**config.mk**
```make
export PLATFORM = asap7
export DESIGN_NAME = cic_decim_ctrl
export DESIGN_NICKNAME = d
export VERILOG_FILES = /design/src/rtl/cic_ctrl_pkg.sv /design/src/rtl/cic_rate_counter.sv /design/src/rtl/cic_decim_ctrl.sv
export SDC_FILE = /design/constraint.sdc
export NUM_CORES = 1
export LEC_CHECK = 0
export ABC_AREA = 1
export BUFFER_PORTS_ARGS = -buffer_cell BUFx2_ASAP7_75t_R
export CORE_MARGIN = 1.5
export CORE_UTILIZATION = 40
export CORNER = WC
export DETAILED_ROUTE_END_ITERATION = 8
export GPL_TIMING_DRIVEN = 0
export HOLD_SLACK_MARGIN = 12.0
export PLACE_DENSITY = 0.59
export SLEW_MARGIN = 25
export SYNTH_ARGS = -nofsm -noshare
export SYNTH_HDL_FRONTEND = slang
export SYNTH_SLANG_ARGS = --single-unit
```
**constraint.sdc**
```tcl
# times in ps, capacitances in fF
create_clock -name clock -period 810 [get_ports clock]
set_input_delay 162 -clock clock [delete_from_list [all_inputs] [get_ports clock]]
set_output_delay 162 -clock clock [all_outputs]
set_load 10 [all_outputs]
```
**src/rtl/cic_ctrl_pkg.sv**
```systemverilog
// Shared definitions for the CIC decimator sequencer: FSM state encoding,
// rate legality check and the sample_valid delay that matches the CIC's
// internal pipeline.
package cic_ctrl_pkg;

  localparam int RATE_W      = 8;
  // The CIC updates its pipeline register on strobe_out, then its output
  // register one clock later.
  localparam int VALID_DELAY = 2;

  typedef enum logic [1:0] {
    ST_IDLE  = 2'd0,
    ST_FLUSH = 2'd1,
    ST_RUN   = 2'd2
  } ctrl_state_t;

  // A rate is usable when it is non-zero and no larger than 2^max_log2.
  function automatic logic rate_legal(input logic [RATE_W-1:0] r, input int max_log2);
    logic [31:0] max_rate;
    max_rate = 32'd1 << max_log2;
    return (r != '0) && ({{(32-RATE_W){1'b0}}, r} <= max_rate);
  endfunction

endpackage

```
**src/rtl/cic_rate_counter.sv**
```systemverilog
// Decimation phase counter: loads rate-1 on entry to RUN, counts down one per
// accepted input tick and reloads when it reaches zero. terminal marks the tick
// that completes a decimation period.
module cic_rate_counter
  import cic_ctrl_pkg::*;
(
  input  logic              clock,
  input  logic              reset,
  input  logic              tick,
  input  logic              load,
  input  logic [RATE_W-1:0] rate,
  output logic              terminal
);

  logic [RATE_W-1:0] count;

  assign terminal = tick && (count == '0);

  // Down-counter with reload-on-zero; rates are validated upstream so rate-1
  // never underflows.
  always_ff @(posedge clock) begin
    if (reset) begin
      count <= '0;
    end else if (load) begin
      count <= rate - RATE_W'(1);
    end else if (tick) begin
      if (count == '0) begin
        count <= rate - RATE_W'(1);
      end else begin
        count <= count - RATE_W'(1);
      end
    end
  end

endmodule

```
**src/rtl/cic_decim_ctrl.sv**
```systemverilog
// Sequencer for one cic_decim instance: owns the rate register, flushes the
// CIC on enable and on every accepted rate change, generates the
// strobe_in/strobe_out pair from sample_tick and flags valid output samples.
// Optional build macro: CIC_CTRL_SETTLE_SKIP_EN suppresses sample_valid for
// the first N_STAGES+1 outputs after each entry to RUN.
module cic_decim_ctrl
  import cic_ctrl_pkg::*;
#(
  parameter int N_STAGES      = 4,
  parameter int MAX_RATE_LOG2 = 7,
  parameter int DEFAULT_RATE  = 8,
  parameter int FLUSH_CYCLES  = 2
) (
  input  logic              clock,
  input  logic              reset,
  input  logic              enable,
  input  logic              sample_tick,
  input  logic              rate_wr,
  input  logic [RATE_W-1:0] rate_new,
  output logic [RATE_W-1:0] rate,
  output logic              cic_reset,
  output logic              cic_enable,
  output logic              strobe_in,
  output logic              strobe_out,
  output logic              sample_valid,
  output logic              rate_err,
  output logic              busy
);

  localparam int FLUSH_W = (FLUSH_CYCLES > 1) ? $clog2(FLUSH_CYCLES) : 1;
  localparam logic [FLUSH_W-1:0] FLUSH_LAST = FLUSH_W'(FLUSH_CYCLES - 1);

  // Reject parameter sets the sequencer cannot honour.
  if (N_STAGES < 1 || FLUSH_CYCLES < 1 || MAX_RATE_LOG2 < 0 || MAX_RATE_LOG2 > RATE_W - 1 ||
      DEFAULT_RATE < 1 || DEFAULT_RATE > (1 << MAX_RATE_LOG2)) begin : g_bad_param
    $error("cic_decim_ctrl: illegal parameter combination");
  end

  ctrl_state_t          state;
  logic [FLUSH_W-1:0]   flush_cnt;
  logic                 wr_ok;
  logic                 run_tick;
  logic                 cnt_load;
  logic                 terminal;
  logic                 cand;
  logic [VALID_DELAY-1:0] vld_pipe;

  // enable=0 outranks a rate write, which in turn outranks a sample tick.
  assign wr_ok    = rate_wr && rate_legal(rate_new, MAX_RATE_LOG2);
  assign run_tick = (state == ST_RUN) && enable && !wr_ok && sample_tick;
  assign cnt_load = (state == ST_FLUSH) && enable && !wr_ok && (flush_cnt == FLUSH_LAST);

  cic_rate_counter u_rate_counter (
    .clock    (clock),
    .reset    (reset),
    .tick     (run_tick),
    .load     (cnt_load),
    .rate     (rate),
    .terminal (terminal)
  );

  // Control FSM and rate register; every output is driven from a flop.
  always_ff @(posedge clock) begin
    if (reset) begin
      state      <= ST_IDLE;
      flush_cnt  <= '0;
      rate       <= RATE_W'(DEFAULT_RATE);
      cic_reset  <= 1'b0;
      cic_enable <= 1'b0;
      strobe_in  <= 1'b0;
      strobe_out <= 1'b0;
      rate_err   <= 1'b0;
      busy       <= 1'b0;
    end else begin
      rate_err   <= rate_wr && !wr_ok;
      strobe_in  <= 1'b0;
      strobe_out <= 1'b0;
      if (wr_ok) begin
        rate <= rate_new;
      end
      if (!enable) begin
        // CIC contents are left stale; the next enable flushes them.
        state      <= ST_IDLE;
        cic_reset  <= 1'b0;
        cic_enable <= 1'b0;
        busy       <= 1'b1;
      end else begin
        case (state)
          ST_IDLE: begin
            state      <= ST_FLUSH;
            flush_cnt  <= '0;
            cic_reset  <= 1'b1;
            cic_enable <= 1'b0;
            busy       <= 1'b1;
          end
          ST_FLUSH: begin
            if (wr_ok) begin
              flush_cnt <= '0;
            end else if (flush_cnt == FLUSH_LAST) begin
              state      <= ST_RUN;
              cic_reset  <= 1'b0;
              cic_enable <= 1'b1;
              busy       <= 1'b0;
            end else begin
              flush_cnt <= flush_cnt + FLUSH_W'(1);
            end
          end
          ST_RUN: begin
            if (wr_ok) begin
              state      <= ST_FLUSH;
              flush_cnt  <= '0;
              cic_reset  <= 1'b1;
              cic_enable <= 1'b0;
              busy       <= 1'b1;
            end else begin
              strobe_in  <= sample_tick;
              strobe_out <= terminal;
            end
          end
          default: begin
            state      <= ST_IDLE;
            cic_reset  <= 1'b0;
            cic_enable <= 1'b0;
            busy       <= 1'b1;
          end
        endcase
      end
    end
  end

`ifdef CIC_CTRL_SETTLE_SKIP_EN
  localparam int SETTLE_W = $clog2(N_STAGES + 2);
  localparam logic [SETTLE_W-1:0] SETTLE_LOAD = SETTLE_W'(N_STAGES + 1);

  logic [SETTLE_W-1:0] settle_cnt;

  assign cand = strobe_out && (settle_cnt == '0);

  // Counts off the outputs produced while the differentiators are still
  // filling; re-armed whenever the FSM is outside RUN.
  always_ff @(posedge clock) begin
    if (reset || (state != ST_RUN)) begin
      settle_cnt <= SETTLE_LOAD;
    end else if (strobe_out && (settle_cnt != '0)) begin
      settle_cnt <= settle_cnt - SETTLE_W'(1);
    end
  end
`else
  assign cand = strobe_out;
`endif

  assign sample_valid = vld_pipe[VALID_DELAY-1];

  // Delay the valid candidate to line up with the CIC output register.
  always_ff @(posedge clock) begin
    if (reset) begin
      vld_pipe <= '0;
    end else begin
      vld_pipe <= {vld_pipe[VALID_DELAY-2:0], cand};
    end
  end

endmodule

```
======== Word level (Yosys, flattened, before mapping) ========
Index checks and enable logic that the tools add are counted.
word-level totals
  flip-flop bits (word level) ............. 27
  bits in latches ......................... 0
  memory bits (writable) .................. 0
  ROM bits ................................ 0
  word-level logic and storage cells ...... 66
  memories ................................ 0
cells by class
  add/sub/neg operators ................... 3
  multipliers ............................. 0
  div/mod/pow operators ................... 0
  magnitude comparators ................... 1
  eq/ne operators ......................... 8
  shift-type cells ........................ 0
  muxes and demuxes ....................... 20
  bitwise logic cells ..................... 2
  reductions and logical operators ........ 21
operators by type and width
  kind                   number
  $mux W8                3
  $sub A8 B1 Y8 const B  2
  $logic_and A1 B1 Y1    10
  $mux W1                9
  $ne A3 B3 Y1 const B   3
  $reduce_and A3 Y1      3
  $le A8 B8 Y1 const B   1
  $logic_not A8 Y1       1
  $reduce_bool A8 Y1     1
  $mux W2                3
  $ne A2 B2 Y1 const B   3
  $pmux W1 S3            2
  $pmux W2 S3            1
  $pmux W1 S2            2
  $reduce_or A4 Y1       1
  $reduce_bool A3 Y1     1
  $eq A2 B1 Y1 const B   1
  $eq A2 B2 Y1 const B   1
  $logic_not A2 Y1       1
  $not A1 Y1             2
  $reduce_bool A2 Y1     1
  $reduce_or A2 Y1       1
  $add A1 B1 Y1 const B  1
  $logic_not A1 Y1       1

======== Logic depth before layout (Yosys ltp) ========
Gate-level depths: netlist (run 1).
  depth in word-level cells ............... 8
  mapped depth ............................ 9
  depth with buffers taken out ............ 9

======== Hierarchy ========
From an unflattened synthesis (run 1), not the netlist that was laid out.
second synthesis, totals
  cell total of the unflattened synthesis .. 190
  area total of the unflattened synthesis .. 23.357 um2
modules (own cells, without submodules)
  module            instances  cells an instance  area each (um2)  sequential area each (um2)
  cic_decim_ctrl    1          94                 12.233           4.957
  cic_rate_counter  1          96                 11.125           2.333

======== Worst setup path before layout (run 1) ========
OpenSTA, ideal clock, no wires.
  kind .................................... in2reg
  start ................................... input rate_new[1]
  end ..................................... register u_rate_counter.count[0]
  library setup time ...................... 29.9 ps
  arrival ................................. 438.4 ps
  setup slack ............................. 341.7 ps
  stages on the path ...................... 9
  cell sequence ........................... NOR2x1 -> AND2x2 -> AOI21x1 -> OAI21x1 -> NAND3x1 -> NAND2x2 -> INVx4 -> NAND2x1 -> AOI21x1
between the ends
  cells in the longest elaborated chain, start to end .. 7
ends and longest elaborated chain
  element                                                    line                                        text
  start: declaration                                         cic_decim_ctrl.sv:19                        input logic [RATE_W-1:0] rate_new,
  $le A8 B8 Y1 / $reduce_bool A8 Y1 (equally long branches)  cic_ctrl_pkg.sv:21                          return (r != '0) && ({{(32-RATE_W){1'b0}}, r} <= max_rate);
  $logic_and A1 B1 Y1 (*)                                    cic_ctrl_pkg.sv:21
  $logic_and A1 B1 Y1 (*)                                    cic_decim_ctrl.sv:49                        assign wr_ok = rate_wr && rate_legal(rate_new, MAX_RATE_LOG2);
  $logic_not A1 Y1 (*)                                       cic_decim_ctrl.sv:50, cic_decim_ctrl.sv:51
  $logic_and A1 B1 Y1 (on tied branches) (2 in series)       cic_decim_ctrl.sv:51, cic_decim_ctrl.sv:50
  $mux W8 / $reduce_bool A2 Y1 (equally long branches)       --
  end signal: assignment                                     cic_rate_counter.sv:25                      count <= rate - RATE_W'(1);
  end signal: assignment                                     cic_rate_counter.sv:28                      count <= rate - RATE_W'(1);
  end signal: assignment                                     cic_rate_counter.sv:30                      count <= count - RATE_W'(1);
  end: declaration                                           cic_rate_counter.sv:15                      logic [RATE_W-1:0] count;
Mark *: on every way between the ends. The rest lies on a longest branch, timed or not.
A chain may end at the register's enable or synchronous reset.

======== Final worst setup path (run 1) ========
  start ................................... register rate[0]
  end ..................................... output rate[0]
RTL lines
  element                   line                  text
  start: declaration        cic_decim_ctrl.sv:20  output logic [RATE_W-1:0] rate,
  start signal: assignment  cic_decim_ctrl.sv:67  rate <= RATE_W'(DEFAULT_RATE);
  start signal: assignment  cic_decim_ctrl.sv:79  rate <= rate_new;
No word-level cell between the ends.

==> results of run 1 <==
[cells by family after synthesis]
family          after synthesis  synth area share
xor+xnor                      7            0.0459
flops                        25             0.298
simple gates                 72             0.303
buf+inv                      42            0.0840
compound gates               61             0.269
[routing by layer]
| layer | vias up | global-route usage | wire (um) |
|---|---|---|---|
| M4 | 16 | 0.0202 | 35 |
| M6 | 0 | 0 | 0 |
| M5 | 0 | 0.0150 | 13 |
| M1 | 719 | - | - |
| M2 | 848 | 0.107 | 180 |
| M7 | - | 0 | 0 |
| M3 | 41 | 0.0963 | 198 |
[power breakdown]
group / leakage, nW / internal [mW] / switching [mW] / total [mW]
clock: 7.07 / 0.00708 / 0.00900 / 0.0161
combinational: 273 / 0.00672 / 0.0107 / 0.0177
sequential: 66.4 / 0.0296 / 0.000908 / 0.0306
total: 346 / 0.0434 / 0.0206 / 0.0644
[Yosys cell counts]
| cell | instances |
|---|---|
| OA21x2 | 19 |
| OAI21x1 | 16 |
| NOR2x2 | 2 |
| INVx1 | 35 |
| NAND2x1 | 24 |
| AO21x1 | 9 |
| DFFHQNx1 | 25 |
| NAND2x2 | 3 |
| BUFx2 | 4 |
| AND4x1 | 2 |
| OR2x2 | 1 |
| XOR2x2 | 7 |
| NOR3x1 | 3 |
| INVx4 | 1 |
| AOI21x1 | 17 |
| NAND3x1 | 8 |
| INVx2 | 1 |
| NOR2x1 | 21 |
| BUFx3 | 1 |
| AND3x1 | 3 |
| AND2x2 | 5 |
[critical path: stages (launching register included)]
cell	delay (ps)
DFFHQNx1	115
INVx1	41
BUFx2	68
[layout make-up]
cell class                      count  area (um^2)
Buffer                              5        0.379
Clock buffer                        4        0.423
Fill cell                         345         30.3
Inverter                           37         1.68
Multi-Input combinational cell    140         15.1
Sequential cell                    25         7.29
Tap cell                           56         1.63
Timing Repair Buffer               27         1.97
[registers in the layout, indices dropped and copies added (netlist names)]
signal and cells:
busy 1, cic_enable 1, cic_reset 1, flush_cnt 1, rate 8, rate_err 1
strobe_in 1, strobe_out 1, u_rate_counter.count 8, vld_pipe 2
[final timing paths]
path,endpoint,slack (ps),cells past startpoint
worst min-delay path,vld_pipe[1],71,1
worst min register to register,vld_pipe[1],71,1
worst max register to register,u_rate_counter.count[5],380,9
worst max-delay path,rate[0],348,2
==> summary.md, run 1 <==
| Metric | Value |
|---|---|
| Clock Tree Buf Depth | 2 |
| # DRC | 0 |
| Sequential-to-total area share from yosys stat | 0.298 |
| Commonest non-fill, non-tap cells in the layout | INVx1, BUFx2, DFFHQNx1 |
| Routed via count | 1,624 |
| Worst Setup SP | rate[0] |
| Worst Hold Slack | 70.6 ps |
| Setup TNS | 0 ps |
| Worst Setup Slack, final | around 350 ps |
| Die area | roughly 120 um^2 |
| Post-placement cell count | 290 |
| Vias in the first global route | approximately 1,600 |
| First DRT Iteration DRCs | 38 |
| Leakage | 346 nW |
| N_diodes | 0 |
| Die width | 10.8 um |
| WP data required | around 650 ps |
| Synth Warn # | 1 |
| PD cells | around 2300 mW/mm^2 |
| GRT overflow | 0 |
| Final Non-Filler Cells | roughly 300 |
| Worst-path clk slew | 70 ps |
| Setup skew after layout | roughly 7.5 ps |
| Period utilization | 0.571 |
| Post-synth top area share | 0.298 |
| Critical-path maximum fanout | 5 |
| Core ar. | roughly 59 um^2 |
| Minimum clock period after layout | 462 ps |
| Area delta synth->final | 16.4% |
| Area contributors post-synth | DFFHQNx1, NAND2x1, AOI21x1, OA21x2, OAI21x1 |
| Cell variety after synth | 21 |
| CTS hold repair buffers | 0 |
| Initial core utilization | 0.416 |
| 1st-pass router iterations | 2 |
| PortBufs | 27 |
| Final Max Tran Viols | 0 |
| Yosys top cell by area | DFFHQNx1 |
| RSZ-0062 raised after global routing | no |
| Total power | between 60 and 70 uW |
| WS Path Type | reg2out |
| Final setup fails | 0 |
| Worst-Skew Late Latency | ~76 ps |
| CTS tree | built |
| Clock sink count | 25 |
| Die H | ~11 um |
| I/O pins | 28 |
| Post-Route WL | roughly 430 um |
| Post-synthesis cell area | between 20 and 25 um^2 |
| # resized after CTS | 0 |
| Largest net degree at the start of global routing | 15 |
| Routability cong. | between 0.5 and 0.6 |
| Via density | 5.52 |
| CP Capture Type | output pin |
| Synthesis-stage register bit count | 25 |
| Global Route Usage Sum | 0.0492 |
| DRT antenna net count | 0 |
| Nets | between 200 and 300 |
| Synthesized Nets | 220 |
| Root buf cell | BUFx2 |
| VDD IR max | slightly above 800 uV |
| DP Wirelength | roughly 350 um |
| Launching point of the worst reg2reg path | u_rate_counter.count[0] |
| Syn Area/Cell | about 0.12 um^2 |
| CP Launch Type | register |
| Routed length per placed instance | between 1 and 1.5 um |
| Htree depth | 1 |
| # Max-Cap Violations | 0 |
| Share of layout cells above drive strength 1 | 0.315 |
| Final cell utilization of the core | 0.485 |
| CTS Buf Count | 3 |
| Type of the worst min-delay path | reg2reg |
| HP Start | vld_pipe[0] |
| Commonest non-fill, non-tap cell in the layout | INVx1 |
| Cell Area, Placed | 28.1 um^2 |
| Rel. slew slack | 0.638 |
| Max Freq | roughly 2.2 GHz |
| Slew @ Worst Pin | 116 ps |
| Finished Cell Area | 28.5 um^2 |
| Status | complete, no violations |
| Postcts setup bufs | 0 |
| Final Hold Fails | 0 |
| Row cnt | 28 |
| Post-Synthesis Cells | about 210 |
| First-pass GRT wire length | 728 um |
| Pre-CTS setup slack | approximately 270 ps |
| Arr. time, crit path | 300 ps |
No activity file was read; power rests on OpenSTA's default activity.
==> run 2, diff against run 1 <==
ABC_AREA = 0   (was 1)
PLACE_DENSITY = 0.6   (was 0.59)
clock period = 441 ps   (was 810 ps; I/O delays follow)
==> summary.md, run 2 <==
| Metric | Value |
|---|---|
| Status | complete, no violations |
| Routed length per placed instance | 1.68 um |
| Period utilization | 0.963 |
| Die width | roughly 10 um |
| Yosys top cell by area | DFFHQNx1 |
| Routed via count | approximately 1,500 |
| Arr. time, crit path | 481 ps |
| N_diodes | 0 |
| Clock sink count | 25 |
| First DRT Iteration DRCs | 33 |
| Post-synthesis cell area | between 20 and 25 um^2 |
| Root buf cell | BUFx2 |
| 1st-pass router iterations | 2 |
| Routability cong. | 0.537 |
| First-pass GRT wire length | 707 um |
| DRT antenna net count | 0 |
| Area delta synth->final | 19.5% |
| PortBufs | 26 |
| Final Max Tran Viols | 0 |
| Critical-path maximum fanout | 9 |
| CP Capture Type | register |
| Max Freq | ~2.4 GHz |
| Final Non-Filler Cells | 256 |
| Commonest non-fill, non-tap cells in the layout | BUFx2, DFFHQNx1, INVx1 |
| Worst-Skew Late Latency | about 75 ps |
| Commonest non-fill, non-tap cell in the layout | BUFx2 |
| WP data required | around 500 ps |
| Predominant post-synthesis flop cell | DFFHQNx1 |
| Async set or reset register ratio after synthesis | 0 |
| Pre-CTS setup slack | -63.9 ps |
| Synth cell count leaders | DFFHQNx1, INVx1, AND3x1 |
| Syn Area/Cell | between 0.1 and 0.15 um^2 |
| WS Path Type | reg2reg |
| # DRC | 0 |
| VDD IR max | around 1100 uV |
| Sequential-to-total area share from yosys stat | 0.337 |
| Worst-path clk slew | around 68 ps |
| Share of layout cells above drive strength 1 | 0.461 |
| Post-placement cell count | around 250 |
| Synthesized Nets | ~180 |
| Post-Synthesis Cells | 171 |
| RSZ-0062 raised after global routing | no |
| CP Launch Type | register |
| # Max-Cap Violations | 0 |
| Minimum clock period after layout | roughly 420 ps |
| Row cnt | 26 |
| CTS Buf Count | 3 |
| Synthesis-stage register bit count | 25 |
| Worst Setup Slack, final | between 15 and 20 ps |
| Cell Area, Placed | 25.1 um^2 |
| Top-count cell post-synth | DFFHQNx1 |
| Top Registers | rate (8), u_rate_counter.count (8), vld_pipe (2) |
| Vias in the first global route | 1,486 |
| Setup skew after layout | around 7.5 ps |
| Die area | between 100 and 150 um^2 |
| Slew @ Worst Pin | roughly 83 ps |
| Cell variety after synth | 30 |
| Post-Route WL | around 430 um |
| Leakage | 352 nW |
| DP Wirelength | 339 um |
| PD cells | about 4300 mW/mm^2 |
| Nets | around 220 |
| Htree depth | 1 |
| Finished Cell Area | about 26 um^2 |
| Area contributors post-synth | DFFHQNx1, XNOR2x2, AND3x1, OA211x2, INVx1 |
| Type of the worst min-delay path | in2reg |
| Die H | slightly above 10 um |
| Via density | ~6 |
| Clock Tree Buf Depth | 2 |
| Fill count | around 270 |
| CTS tree | built |
| Rel. slew slack | 0.742 |
| Global Route Usage Sum | 0.0494 |
| Post-synth top area share | 0.337 |
| Initial core utilization | 0.420 |
| I/O pins | 28 |
| Core ar. | approximately 52 um^2 |
| Final Hold Fails | 0 |
| Final setup fails | 0 |
| Largest net degree at the start of global routing | 15 |
| Synth Warn # | 1 |
| GRT overflow | 0 |
[run 2: cell types whose count changed in the layout (fill, tap and decap cells not counted), sizes merged, moves of 12 or more]
cell,before,now
INV,37,22
NOR2,23,6
NAND2,27,5
OAI21,16,1
AOI21,17,2
BUF,36,49
OA21,19,6
AND3,3,15
[run 2: power by group]
group	leakage (nW)	total [mW]	internal (mW)	switching, mW
registers	66.5	0.0559	0.0543	0.00156
logic	279	0.0260	0.0116	0.0142
clock network	7.07	0.0291	0.0130	0.0160
total	352	0.111	0.0789	0.0318
[run 2: kinds of logic (layout without fill, tap and decap cells)]
| family | count (synthesis) | in the layout | synth area share |
|---|---|---|---|
| AO/OA/AOI/OAI | 40 | 40 | 0.221 |
| XOR/XNOR | 10 | 10 | 0.0741 |
| buffers and inverters | 38 | 71 | 0.112 |
| flip-flops | 25 | 25 | 0.337 |
| AND/OR/NAND/NOR | 58 | 58 | 0.257 |
[run 2: worst paths after layout]
check	startpoint	to	slack, ps	cells after the start
setup reg to reg	cic_enable	u_rate_counter.count[1]	16	7
hold / removal	rate_wr	rate_err	32	2
hold reg to reg	vld_pipe[0]	vld_pipe[1]	72	1
setup / recovery	cic_enable	u_rate_counter.count[1]	16	7
[run 2: critical path, cell delays in order, from the launching register on]
cell	delay [ps]
DFFHQNx1	113
INVx2	23
OR4x2	81
NOR3x2	45
OR2x2	52
AO21x1	29
AO32x1	36
BUFx3	26
[run 2: layout make-up]
class                           instances  area [um^2]  area share
Multi-Input combinational cell        108         12.1       0.466
Timing Repair Buffer                   29         2.11      0.0817
Tap cell                               52         1.52      0.0586
Sequential cell                        25         7.29       0.282
Inverter                               22        0.991      0.0383
Buffer                                 16         1.47      0.0569
Clock buffer                            4        0.423      0.0163
[run 2: per-stage QoR]
| step | utilization | hold WS (ps) | power [mW] | TNS, ps |
|---|---|---|---|---|
| after floorplan | - | 71.2 | 0.0789 | -19.4 |
| after global placement | 0.487 | 72.8 | 0.0837 | -480 |
| after detailed placement | 0.487 | 72.8 | 0.0840 | -483 |
| after CTS | 0.498 | 28.6 | 0.112 | 0 |
| after global routing | 0.502 | 27.1 | 0.114 | 0 |
| final | 0.502 | 31.5 | 0.111 | 0 |
[run 2: repair_timing]
item / 4_1_cts / 5_1_grt
resized for setup: 1 / 0
setup buffers: 0 / 3
setup endpoints to repair: 2 / 1
hold buffers: 0 / 0
[run 2: per-layer routing]
metal | vias to the layer above | track usage | routed length [um]
M1 | 650 | - | -
M2 | 796 | 0.109 | 172
M3 | 81 | 0.0984 | 207
M4 | 16 | 0.0177 | 39
M5 | 0 | 0.0141 | 10
M6 | 0 | 0 | 0
M7 | - | 0 | 0
